$ cat src/rtl/demux_feed_stage.sv
// ----------------------------------------------------------------------------
// demux_feed_stage
//
// Purpose:
//   In-order buffer stage feeding the 1-to-2 result demux of the 8-bit
//   pipeline processor. Each ALU/writeback result arrives with a one-bit route
//   select through a valid/ready handshake. Results are queued in a small FIFO.
//   The head entry is presented as demux data/select, so consumer back-pressure
//   never drops a result. When the queue is empty, both demux_in and demux_s0
//   are driven to zero, so both demux outputs read zero on idle cycles.
//
// Ports:
//   clk        rising-edge clock for all state
//   rst        synchronous, active-high reset (priority over flush)
//   flush      synchronous clear of all queued entries
//   in_valid   upstream result valid
//   in_ready   stage can accept a result this cycle
//   in_data    result value [WIDTH]
//   in_sel     route select (1 = data_out1 path, 0 = data_out2 path)
//   out_valid  head entry on demux_in/demux_s0 is valid
//   out_ready  consumer accepts the head entry this cycle
//   demux_in   head data, 0 when out_valid = 0 [WIDTH]
//   demux_s0   head select, 0 when out_valid = 0
//   count      number of entries held [$clog2(DEPTH)+1]
//
// DEPTH must be a power of two and at least 2. The pointers wrap by natural
// binary overflow.
// ----------------------------------------------------------------------------
module demux_feed_stage #(
    parameter int WIDTH = 8,
    parameter int DEPTH = 4
) (
    input  logic                   clk,
    input  logic                   rst,
    input  logic                   flush,
    input  logic                   in_valid,
    output logic                   in_ready,
    input  logic [WIDTH-1:0]       in_data,
    input  logic                   in_sel,
    output logic                   out_valid,
    input  logic                   out_ready,
    output logic [WIDTH-1:0]       demux_in,
    output logic                   demux_s0,
    output logic [$clog2(DEPTH):0] count
);

    localparam int PTR_W = $clog2(DEPTH);
    localparam int CNT_W = PTR_W + 1;

    localparam logic [CNT_W-1:0] FULL_CNT = CNT_W'(DEPTH);
    localparam logic [CNT_W-1:0] LAST_CNT = CNT_W'(DEPTH - 1);
    localparam logic [CNT_W-1:0] ONE_CNT  = CNT_W'(1);

    // Status states, registered alongside count
    localparam logic [1:0] ST_EMPTY   = 2'd0;
    localparam logic [1:0] ST_PARTIAL = 2'd1;
    localparam logic [1:0] ST_FULL    = 2'd2;

    // Storage: {sel, data} per entry; contents are never reset
    logic [WIDTH:0]       r_mem [DEPTH];
    logic [PTR_W-1:0]     r_wr_ptr;
    logic [PTR_W-1:0]     r_rd_ptr;
    logic [CNT_W-1:0]     r_count;
    logic [1:0]           r_state;

    logic                 w_full;
    logic                 w_push;
    logic                 w_pop;
    logic [CNT_W-1:0]     w_count_nxt;
    logic [1:0]           w_state_nxt;
    logic [WIDTH:0]       w_head;

    // ------------------------------------------------------------------------
    // Handshake
    // ------------------------------------------------------------------------
    // in_ready drops combinationally while rst is held, so no result can be
    // accepted during a reset cycle. It recovers on the first cycle after rst
    // deasserts because the state is EMPTY by then.
    assign w_full    = (r_state == ST_FULL);
    assign in_ready  = ~rst & ~w_full;
    assign out_valid = (r_state != ST_EMPTY);

    assign w_push = in_valid & in_ready;
    assign w_pop  = out_valid & out_ready;

    // ------------------------------------------------------------------------
    // Next count / next status
    // ------------------------------------------------------------------------
    always_comb begin
        w_count_nxt = r_count;
        case ({w_push, w_pop})
            2'b10:   w_count_nxt = r_count + ONE_CNT;
            2'b01:   w_count_nxt = r_count - ONE_CNT;
            default: w_count_nxt = r_count;
        endcase
    end

    always_comb begin
        w_state_nxt = r_state;
        case (r_state)
            ST_EMPTY: begin
                // A pop is impossible here, because out_valid = 0.
                if (w_push) begin
                    w_state_nxt = ST_PARTIAL;
                end
            end
            ST_PARTIAL: begin
                if (w_push && !w_pop && (r_count == LAST_CNT)) begin
                    w_state_nxt = ST_FULL;
                end else if (w_pop && !w_push && (r_count == ONE_CNT)) begin
                    w_state_nxt = ST_EMPTY;
                end
            end
            ST_FULL: begin
                // A push is impossible here, because in_ready = 0.
                // There is no same-cycle passthrough when full.
                if (w_pop) begin
                    w_state_nxt = ST_PARTIAL;
                end
            end
            default: w_state_nxt = ST_EMPTY;
        endcase
    end

    // ------------------------------------------------------------------------
    // Control registers: rst outranks flush, and both outrank push/pop
    // ------------------------------------------------------------------------
    always_ff @(posedge clk) begin
        if (rst || flush) begin
            r_wr_ptr <= '0;
            r_rd_ptr <= '0;
            r_count  <= '0;
            r_state  <= ST_EMPTY;
        end else begin
            if (w_push) begin
                r_wr_ptr <= r_wr_ptr + PTR_W'(1);
            end
            if (w_pop) begin
                r_rd_ptr <= r_rd_ptr + PTR_W'(1);
            end
            r_count <= w_count_nxt;
            r_state <= w_state_nxt;
        end
    end

    // ------------------------------------------------------------------------
    // Data array: written only on a real push
    // ------------------------------------------------------------------------
    // During a flush, the write is suppressed so the entry slot is left
    // untouched. This is harmless either way, since the pointers clear.
    always_ff @(posedge clk) begin
        if (w_push && !flush) begin
            r_mem[r_wr_ptr] <= {in_sel, in_data};
        end
    end

    // ------------------------------------------------------------------------
    // Head presentation, gated so idle cycles drive zero to the demux
    // ------------------------------------------------------------------------
    assign w_head   = r_mem[r_rd_ptr];
    assign demux_in = out_valid ? w_head[WIDTH-1:0] : '0;
    assign demux_s0 = out_valid & w_head[WIDTH];
    assign count    = r_count;

endmodule

$ cat config.mk
export PLATFORM = asap7
export DESIGN_NAME = demux_feed_stage
export DESIGN_NICKNAME = d
export VERILOG_FILES = /design/src/rtl/demux_feed_stage.sv
export SDC_FILE = /design/constraint.sdc
export NUM_CORES = 1
export LEC_CHECK = 0
export ABC_CLOCK_PERIOD_IN_PS = 418
export BUFFER_PORTS_ARGS = -buffer_cell BUFx2_ASAP7_75t_R
export CORE_MARGIN = 2.5
export CORE_UTILIZATION = 54
export CORNER = WC
export DETAILED_ROUTE_END_ITERATION = 7
export PLACE_DENSITY = 0.74
export SETUP_SLACK_MARGIN = 20.0
export SLEW_MARGIN = 25
export SYNTH_ARGS = -nofsm -noshare
export SYNTH_HDL_FRONTEND = slang
export SYNTH_SLANG_ARGS = --single-unit
$ cat constraint.sdc
# times in ps, capacitances in fF
create_clock -name clk -period 418 [get_ports clk]
set_input_delay 83.6 -clock clk [delete_from_list [all_inputs] [get_ports clk]]
set_output_delay 83.6 -clock clk [all_outputs]
set_load 1 [all_outputs]
; ---- After elaboration in Yosys (flattened, before gate mapping)
; Memory sizes are Yosys's and may differ from the RTL's. A register that Yosys moved wholly into a read port is not among the register bits.
; Cells that the tools add are included.
[totals]
ff_bits = 9
latchBits = 0
ram_bits = 36
rom_bits = 0
input_bits = 14
output_inout_bits = 14
word_cells = 48
memories = 1
[mem_list]
columns = memory, depth, word_bits, rd, rd_ports_with_merged_regs, wr, line
row1 = r_mem, 4, 9, 1, 1, 1, 60  ; logic [WIDTH:0] r_mem [DEPTH];
[classes]
n_addsub = 4
multipliers = 0
n_div = 0
magnitude_cmp = 0
n_eq_ne = 9
n_shift = 0
muxes = 11
bitwise = 6
n_reduce_logical = 13
[ops]
columns = cell, n
row1 = 2-bit 2-to-1 mux, 6
row2 = 8-bit 2-to-1 mux, 1
row3 = 2-bit case mux with 3 select lines, 1
row4 = 3-bit case mux with 2 select lines, 1
row5 = 1-bit logical AND, 5
row6 = 2-bit by 1-bit adder with 2-bit output (second input constant), 2
row7 = 1-bit bitwise AND, 4
row8 = 2-bit by 1-bit equality test with 1-bit output (second input constant), 2
row9 = 2-bit equality test (second input constant), 2
row10 = 2-bit nonzero test, 2
row11 = 3-bit by 1-bit adder with 3-bit output (second input constant), 1
row12 = 3-bit by 1-bit equality test with 1-bit output (second input constant), 1
row13 = 3-bit by 2-bit equality test with 1-bit output (second input constant), 1
row14 = 1-bit logical NOT, 3
row15 = 3-bit inequality test (second input constant), 1
row16 = 3-bit AND reduction, 1
row17 = 3-bit by 1-bit subtractor with 3-bit output (second input constant), 1
row18 = 2-bit logical NOT, 1
row19 = 1-bit 2-to-1 mux, 2
row20 = 2-bit by 1-bit inequality test with 1-bit output (second input constant), 1
row21 = 2-bit inequality test (second input constant), 1
row22 = 1-bit NOT, 2
row23 = 1-bit logical OR, 1

; ---- Logic depth before layout (Yosys ltp)
; Gate-level depths: netlist of the first run.
[logic_depth]
depth_word = 10
depth_mapped = 7
depth_no_buf = 5

; ---- Worst setup path before layout of the first run
; OpenSTA, ideal clock, no wires.
[synth_timing]
path_type = flip-flop to flip-flop
from = reg r_state[1]
to = mem r_mem[1][8] (netlist bit)
setup_ps = 28.2
arrival_ps = 353.6
t_required_ps = 389.8
path_slack_ps = 36.2
stages_incl_launch_ff = 8
n_path_buf = 2
synth_period_minus_slack_ps = 381.8
cell_sequence = DFFHQNx1 -> INVx3 -> AO211x2 -> OR4x1 -> BUFx6f -> BUFx12f -> NAND2x2 -> OA21x2
[synth_between]
elab_chain_cells = 7
[synth_rtl]
columns = item, line
row1 = start: declaration, 64  ; logic [1:0] r_state;
row2 = start signal: assignment, 142  ; r_state <= w_state_nxt;
row3 = 2-bit equality test, 79  ; assign w_full = (r_state == ST_FULL);
row4 = 1-bit NOT, 80  ; assign in_ready = ~rst & ~w_full;
row5 = 1-bit bitwise AND, 80
row6 = 1-bit bitwise AND, 83  ; assign w_push = in_valid & in_ready;
row7 = 1-bit logical AND, 152  ; if (w_push && !flush) begin
row8 = 1-bit 2-to-1 mux, 152
row9 = 1-bit 2-to-1 mux (implied by the code), 153  ; r_mem[r_wr_ptr] <= {in_sel, in_data};
row10 = end: declaration, 60
; No other way between the ends.

==> flow_summary_export.csv, run 1 <==
group,metric,value,unit
outcome,status,"finished, violations left",
outcome,violations,"negative setup slack",
sta,min_period,463,ps
worst_setup_path,criticalPathCategory,"reg2out",
cts,cts_root_buf,"BUFx2",
layout,drive_gt1_frac,0.538,
layout,diodes,0,
drt,dr.first_iter.drc_count,27,
worst_setup_path,crit_family,"flip-flops",
die,dieArea,167,um2
sta,slew_headroom,0.683,
layout,num-nets-final,312,
die,initial_core_util,0.569,
grt,overflow,0,
grt,grt_max_degree,21,
sta,fin_skew,8.92,ps
sta,period_share,1.11,
worst_setup_path,worstPathArrival,380,ps
placement,place_area,36.3,um2
layout,fin_util,0.663,
worst_setup_path,crit_required,334,ps
worst_setup_path,critPathMaxStageDelay,104,ps
sta,setup_slack,-45.4,ps
placement,place.gp.congestion,0.528,
sta,final_hold_viol_count,0,
sta,slew_viol_final,0,
die,die_y,12.9,um
die,rows,28,
logic_synthesis,synth_warnings,1,
logic_synthesis,synth_nets,269,
logic_synthesis,ys_ff_latch,47,
placement,hpwl,414,um
placement,pre_cts_ws,38.4,ps
sta,max_freq,2160,MHz
drt,first_pass_iters,3,
cts,hold_buffers,0,
worst_setup_path,crit_chain,"BUFx6f -> NAND2x1 -> OA211x2 -> OA21x2 -> BUFx2",
logic_synthesis,synth_area_leaders,"DFFHQNx1 (40%), NAND2x1 (14%), OA21x2 (14%)",
grt,track_usage,0.0436,
logic_synthesis,ys_types,28,
drt,route.detailed.drc,0,
pwr,peakVddDrop,1.36,mV
pwr,power_density,6050,nW/um2
cts,clk_latency,84,ps
logic_synthesis,ys.flop_type,"DFFHQNx1",
logic_synthesis,ys_seq_area_frac,0.404,
cts,cts-buffers-inserted,5,
worst_setup_path,path_buf_inv,2,
grt,grt_pass1_vias,2035,
cts,cts_tree,"done",
worst_hold_path,worstHoldPathType,"in2reg",
sta,setup_viol,9,
pwr,finalPower,0.239,mW
die,coreArea,59.6,um2
worst_setup_path,start_kind,"register",
logic_synthesis,yosys.area.top_type,"DFFHQNx1",
logic_synthesis,avgSynthCellArea,0.133,um2
sta,worstMarginPinSlew,102,ps
layout,syn2layout_area_growth,16.5,%
logic_synthesis,synth_top_area_frac,0.404,
drt,routed_wl,630,um
logic_synthesis,syn_inst,255,
worst_setup_path,critPathSlowestCell,"DFFHQNx2",
cts,max-clock-path-buffers,2,
drt,vias,2249,
run,cap_violations,0,
drt,via_per_inst,6.34,
grt,grt_pass1_wl,956,um
layout,design_area,39.5,um2
cts,ctsHtreeMaxLevel,2,
logic_synthesis,syn_area,33.9,um2
drt,routedWlPerCell,1.77,um
logic_synthesis,ys_top_cells_by_count,"NAND2x1 (54), DFFHQNx1 (47), OA21x2 (46)",
die,die_w,12.9,um
worst_setup_path,endpoint_kind,"output pin",
sta,hold_slack,26.6,ps
drt,ant_nets,0,
worst_setup_path,crit_fanout,20,
placement,numPortBuffers,27,
die,ios,28,
cts,clock-sinks,47,
logic_synthesis,yosysMostFrequentCell,"NAND2x1",
sta,rsz0062_at_grt,"true",
pwr,p_leak,523,nW
logic_synthesis,async_reset_ff_frac,0,
cts,clk_pin_slew,73,ps
area by class of cell:
class	instances	area [um2]
Clock buffer	7	0.875
Clock inverter	1	0.0729
Fill cell	330	20.1
Inverter	28	1.27
Multi-Input combinational cell	165	17.4
Sequential cell	47	13.7
Tap cell	56	1.63
Timing Repair Buffer	51	4.58
layout by cell type, fill, tap and decap left out, drive strengths merged, types with 2 or more instances in the layout:
master   n
NAND2   58
BUF     58
DFFHQN  47
OA21    46
INV     29
OA211   20
AND2     9
OR4      5
OR3      5
XNOR2    4
AO21     3
NOR2     2
AND3     2
OAI21    2
AOI21    2
final timing paths:
| kind | startpoint | end | slack, ps | cells after the start |
|---|---|---|---|---|
| max | register | demux_in[3] | -45 | 5 |
| min | in_sel | r_mem[3][8] | 27 | 2 |
| max reg2reg | r_state[1] | r_mem[3][2] | 14 | 7 |
| min reg2reg | r_mem[2][3] | r_mem[2][3] | 96 | 2 |
metrics by stage:
step           TNS (ps)  instances
6_report           -355        355
5_1_grt            -484        355
4_1_cts            -382        344
3_5_place_dp          0        333
3_3_place_gp          0        333
2_1_floorplan         0        255
sequential cells by signal (all words and copies together) (netlist names), named ones only:
name      count
r_mem        36
count         3
r_rd_ptr      2
r_state       2
r_wr_ptr      2
power by group:
| group | internal (mW) | total, mW | leakage, nW | switching [mW] |
|---|---|---|---|---|
| combinational | 0.0295 | 0.0455 | 358 | 0.0157 |
| clock | 0.0311 | 0.0649 | 16.6 | 0.0339 |
| sequential | 0.120 | 0.129 | 148 | 0.00917 |
| total | 0.180 | 0.239 | 523 | 0.0587 |
repair_timing:
action	4_1_cts	5_1_grt
endpoints found under the setup margin	11	41
resized for setup	13	24
setup buffers	3	7
gates cloned	0	4
pin swaps	0	5
kinds of logic (layout without fill, tap and decap cells):
group	after synthesis	after routing	synth area share
xor+xnor	5	5	0.0236
compound gates	75	75	0.239
flops	47	47	0.404
simple gates	85	85	0.231
buf+inv	43	87	0.103
per-layer routing:
layer / vias up / track usage / wire length [um]
M1: 930 / - / -
M2: 1219 / 0.103 / 269
M3: 75 / 0.0783 / 294
M4: 25 / 0.0127 / 38
M5: 0 / 0.0188 / 28
M6: 0 / 0 / 0
M7: - / 0 / 0
(Power assumes the default switching activity.)
==> inputs of run 2 (changes only) <==
--- a/config.mk
+++ b/config.mk
@@ -8,10 +8,10 @@
 export ABC_CLOCK_PERIOD_IN_PS = 418
 export BUFFER_PORTS_ARGS = -buffer_cell BUFx2_ASAP7_75t_R
 export CORE_MARGIN = 2.5
-export CORE_UTILIZATION = 54
+export CORE_UTILIZATION = 59
 export CORNER = WC
 export DETAILED_ROUTE_END_ITERATION = 7
-export PLACE_DENSITY = 0.74
+export PLACE_DENSITY = 0.8
 export SETUP_SLACK_MARGIN = 20.0
 export SLEW_MARGIN = 25
 export SYNTH_ARGS = -nofsm -noshare
==> flow_summary_export.csv, run 2 (synthesis gave the netlist of run 1 again) <==
group,metric,value,unit
die,rows,27,
pwr,power_density,6380,nW/um2
worst_setup_path,endpoint_kind,"output pin",
placement,numPortBuffers,27,
sta,min_period,461,ps
worst_setup_path,critPathSlowestCell,"DFFHQNx2",
layout,diodes,0,
layout,num-nets-final,302,
cts,hold_buffers,0,
cts,clock-sinks,47,
drt,vias,2171,
layout,syn2layout_area_growth,12.2,%
layout,seqCellArea,13.7,um2
die,coreArea,54.7,um2
cts,max-clock-path-buffers,2,
layout,nFillCells,306,
layout,largest_reg_flops,36,
placement,place_area,36.2,um2
drt,routed_wl,585,um
pwr,finalPower,0.243,mW
cts,clk_pin_slew,67,ps
drt,ant_nets,0,
placement,hpwl,411,um
outcome,violations,"negative setup slack",
sta,worstMarginPinSlew,105,ps
worst_setup_path,rrSetupSlack,30,ps
drt,dr.first_iter.drc_count,61,
cts,cts_root_buf,"BUFx2",
die,dieArea,158,um2
sta,final_hold_viol_count,0,
worst_hold_path,worstHoldPathType,"in2reg",
worst_setup_path,crit_required,334,ps
worst_setup_path,crit_chain,"BUFx12f -> NAND2x1 -> OA211x2 -> OA21x2 -> BUFx2",
die,initial_core_util,0.620,
sta,rsz0062_at_grt,"true",
cts,cts-buffers-inserted,5,
layout,design_area,38.1,um2
grt,grt_pass1_vias,2024,
sta,slew_viol_final,0,
die,die_y,12.6,um
worst_setup_path,criticalPathCategory,"reg2out",
layout,final_cell_mix,"NAND2x1 (53), OA21x2 (46), DFFHQNx1 (46), BUFx2 (36), INVx1 (26)",
drt,first_pass_iters,3,
worst_setup_path,critPathMaxStageDelay,102,ps
worst_setup_path,worstPathArrival,378,ps
sta,setup_slack,-43.3,ps
sta,max_freq,2170,MHz
cts,clk_latency,83,ps
worst_setup_path,start_kind,"register",
layout,final_common_cell,"NAND2x1",
layout,drive_gt1_frac,0.488,
layout,regMostFlops,"r_mem",
drt,route.detailed.drc,0,
grt,grt_max_degree,37,
drt,routedWlPerCell,1.71,um
placement,place.gp.congestion,0.521,
pwr,peakVddDrop,1.94,mV
cts,ctsHtreeMaxLevel,2,
run,cap_violations,0,
sta,fin_skew,7.75,ps
grt,track_usage,0.0443,
sta,setup_viol,9,
die,die_w,12.6,um
drt,via_per_inst,6.33,
cts,cts_tree,"done",
outcome,status,"finished, violations left",
sta,period_share,1.10,
worst_setup_path,crit_fanout,36,
die,ios,28,
grt,overflow,0,
pwr,p_leak,496,nW
sta,slew_headroom,0.671,
grt,grt_pass1_wl,943,um
layout,multi_input_area,16.8,um2
==> run 2: changes by cell type in the layout (fill, tap and decap cells not counted), sizes merged <==
cell  change
BUF       -9
INV       -1
==> run 2: area by class of cell <==
type / instances / share of cell area
clock buffers: 8 / 0.0283
flip-flops and latches: 47 / 0.360
multi-input cells: 165 / 0.441
well taps: 54 / 0.0413
inverters: 28 / 0.0333
repair buffers: 41 / 0.0957
==> run 2: path summary, 6_finish.rpt <==
path              cells past startpoint     endpoint   startpoint
setup / recovery                      5  demux_in[6]     register
hold / removal                        2  r_mem[2][5]   in_data[5]
setup reg to reg                      7  r_mem[3][6]   r_state[1]
hold reg to reg                       2  r_mem[3][5]  r_mem[3][5]
==> run 2: critical path: cells and delay by family (launching register included) <==
kind	cells	cell delay, ps
flip-flops	1	102
buffers and inverters	2	72
AO/OA/AOI/OAI	2	92
AND/OR/NAND/NOR	1	19
==> run 2: what timing repair did <==
item	4_1_cts	5_1_grt
resized for setup	9	11
cloned	0	0
pin swaps	0	3
endpoints found under the setup margin	10	34
setup buffers	2	2
==> run 2: where the power goes <==
| part | internal (mW) | switching (mW) | total [mW] |
|---|---|---|---|
| registers | 0.120 | 0.00837 | 0.128 |
| clock network | 0.0381 | 0.0334 | 0.0715 |
| logic | 0.0279 | 0.0152 | 0.0434 |
| total | 0.186 | 0.0570 | 0.243 |
==> run 2: per-layer routing <==
metal  track usage  wire length (um)  vias up
M4          0.0177                43       22
M6               0                 0        0
M2          0.0973               236     1152
M5          0.0143                22        0
M7               0                 0        -
M1               -                 -      910
M3          0.0855               282       87
==> run 2: through the flow <==
step | instances | setup TNS (ps) | util | hold slack [ps] | setup WS (ps)
6_report | 343 | -360 | 0.696 | 29.6 | -43.3
5_1_grt | 343 | -472 | 0.696 | 22.2 | -55.8
3_3_place_gp | 331 | 0 | 0.661 | 97.4 | 38.5
4_1_cts | 341 | -341 | 0.688 | 28.6 | -38.8
3_5_place_dp | 331 | 0 | 0.661 | 97.5 | 35.4
2_1_floorplan | 255 | 0 | - | 95.4 | 36.2
==> inputs of run 3 (changes only) <==
--- a/config.mk
+++ b/config.mk
@@ -7,11 +7,12 @@
 export LEC_CHECK = 0
 export ABC_CLOCK_PERIOD_IN_PS = 418
 export BUFFER_PORTS_ARGS = -buffer_cell BUFx2_ASAP7_75t_R
+export CORE_ASPECT_RATIO = 1.25
 export CORE_MARGIN = 2.5
-export CORE_UTILIZATION = 59
+export CORE_UTILIZATION = 56
 export CORNER = WC
 export DETAILED_ROUTE_END_ITERATION = 7
-export PLACE_DENSITY = 0.8
+export PLACE_DENSITY = 0.76
 export SETUP_SLACK_MARGIN = 20.0
 export SLEW_MARGIN = 25
 export SYNTH_ARGS = -nofsm -noshare
==> flow_summary_export.csv, run 3 (synthesis gave the netlist of run 1 again) <==
group,metric,value,unit
worst_setup_path,criticalPathCategory,"reg2out",
worst_setup_path,crit_chain,"BUFx12f -> NAND2x1 -> OA211x2 -> OA21x2 -> BUFx2",
layout,fin_util,0.680,
worst_hold_path,worstHoldPathType,"in2reg",
cts,ctsHtreeMaxLevel,2,
pwr,clkPwrFrac,0.273,
sta,period_share,1.11,
sta,final_hold_viol_count,0,
pwr,switching_share,0.245,
drt,dr.first_iter.drc_count,33,
cts,cts_tree,"done",
worst_setup_path,crit_required,334,ps
sta,rsz0062_at_grt,"true",
placement,place.gp.congestion,0.501,
layout,num-nets-final,309,
pwr,p_leak,524,nW
layout,largest_reg_flops,36,
grt,overflow,0,
drt,routed_wl,584,um
drt,via_per_inst,6.11,
worst_setup_path,crit_family,"flip-flops",
cts,max-clock-path-buffers,2,
layout,regMostFlops,"r_mem",
die,die_w,12.0,um
cts,cts-buffers-inserted,5,
sta,fin_skew,10.0,ps
outcome,status,"finished, violations left",
pwr,p_seq_frac,0.542,
placement,numPortBuffers,27,
grt,grt_max_degree,29,
die,dieArea,164,um2
drt,ant_nets,0,
grt,grt_pass1_wl,909,um
sta,setup_slack,-45.7,ps
sta,slew_headroom,0.684,
grt,grt_pass1_vias,2045,
sta,worstMarginPinSlew,101,ps
layout,final_common_cell,"NAND2x1",
die,initial_core_util,0.587,
drt,first_pass_iters,4,
layout,final_cell_mix,"NAND2x1 (50), OA21x2 (46), DFFHQNx1 (46), BUFx2 (38), INVx1 (26)",
worst_setup_path,critPathSlowestCell,"DFFHQNx2",
cts,clk_pin_slew,73,ps
layout,syn2layout_area_growth,15.9,%
worst_setup_path,endpoint_kind,"output pin",
drt,route.detailed.drc,0,
pwr,finalPower,0.237,mW
layout,diodes,0,
pwr,p_switching,0.0580,mW
layout,drive_gt1_frac,0.510,
sta,slew_viol_final,0,
cts,cts_root_buf,"BUFx2",
worst_setup_path,crit_fanout,28,
drt,vias,2188,
layout,nFillCells,315,
worst_setup_path,path_buf_inv,2,
worst_setup_path,critPathMaxStageDelay,108,ps
cts,clk_latency,86,ps
sta,setup_viol,9,
pwr,pwr-share-comb,0.185,
run,cap_violations,0,
sta,max_freq,2160,MHz
die,coreArea,57.9,um2
pwr,power_density,6020,nW/um2
sta,min_period,464,ps
cts,hold_buffers,0,
worst_setup_path,worstPathArrival,380,ps
outcome,violations,"negative setup slack",
die,die_y,13.7,um
pwr,peakVddDrop,1.99,mV
sta,hold_slack,24.6,ps
die,ios,28,
pwr,internal_power,0.178,mW
placement,hpwl,393,um
cts,clock-sinks,47,
grt,track_usage,0.0424,
die,rows,31,
worst_setup_path,start_kind,"register",
drt,routedWlPerCell,1.63,um
run 3: cell types whose count changed in the layout (fill, tap and decap cells not counted):
cell,change
NAND2x2,+3
BUFx10,-1
BUFx6f,+4
BUFx2,+2
BUFx12f,+1
INVx3,+2
BUFx4f,-1
NAND2x1,-3
run 3: final timing paths:
check / startpoint / to / cells past startpoint / slack [ps]
setup / recovery: register / demux_in[2] / 5 / -46
hold / removal: in_data[1] / r_mem[2][1] / 2 / 25
setup reg to reg: r_state[1] / r_mem[2][8] / 8 / 10
hold reg to reg: r_mem[2][0] / r_mem[2][0] / 2 / 96
run 3: per-stage QoR:
step           cells  setup slack (ps)  TNS, ps  area [um2]
2_1_floorplan    255              36.2        0        33.9
3_3_place_gp     338              50.5        0        36.5
5_1_grt          358             -64.1     -547        39.3
6_report         358             -45.7     -391        39.3
3_5_place_dp     338              47.5        0        36.5
4_1_cts          349             -45.8     -399        38.0
run 3: power groups by stage:
stage | logic [mW] | registers (mW) | clock network, mW
after floorplan | 0.0364 | 0.132 | 0
after global placement | 0.0422 | 0.132 | 0
after detailed placement | 0.0424 | 0.132 | 0
after CTS | 0.0431 | 0.128 | 0.0655
after global routing | 0.0463 | 0.129 | 0.0683
final | 0.0437 | 0.128 | 0.0647
run 3: timing repair:
item | in CTS | in global routing
cloned | 0 | 1
setup endpoints to repair | 11 | 20
pin swaps | 0 | 2
resized for setup | 10 | 13
setup buffers | 3 | 8
run 3: metal layers:
layer / track usage / wire (um) / vias up
M3: 0.0832 / 289 / 84
M6: 0 / 0 / 0
M1: - / - / 924
M7: 0 / 0 / -
M4: 0.0213 / 55 / 17
M5: 0.0147 / 18 / 0
M2: 0.0872 / 221 / 1163
run 3: cell type report:
cell class,instances,area [um2],share of cell area
tap,62,1.81,0.0460
multi-input combinational,165,17.0,0.432
clock inverter,2,0.146,0.00371
inverter,28,1.27,0.0323
clock buffer,6,0.802,0.0204
sequential,47,13.7,0.349
timing repair buffer,48,4.59,0.117
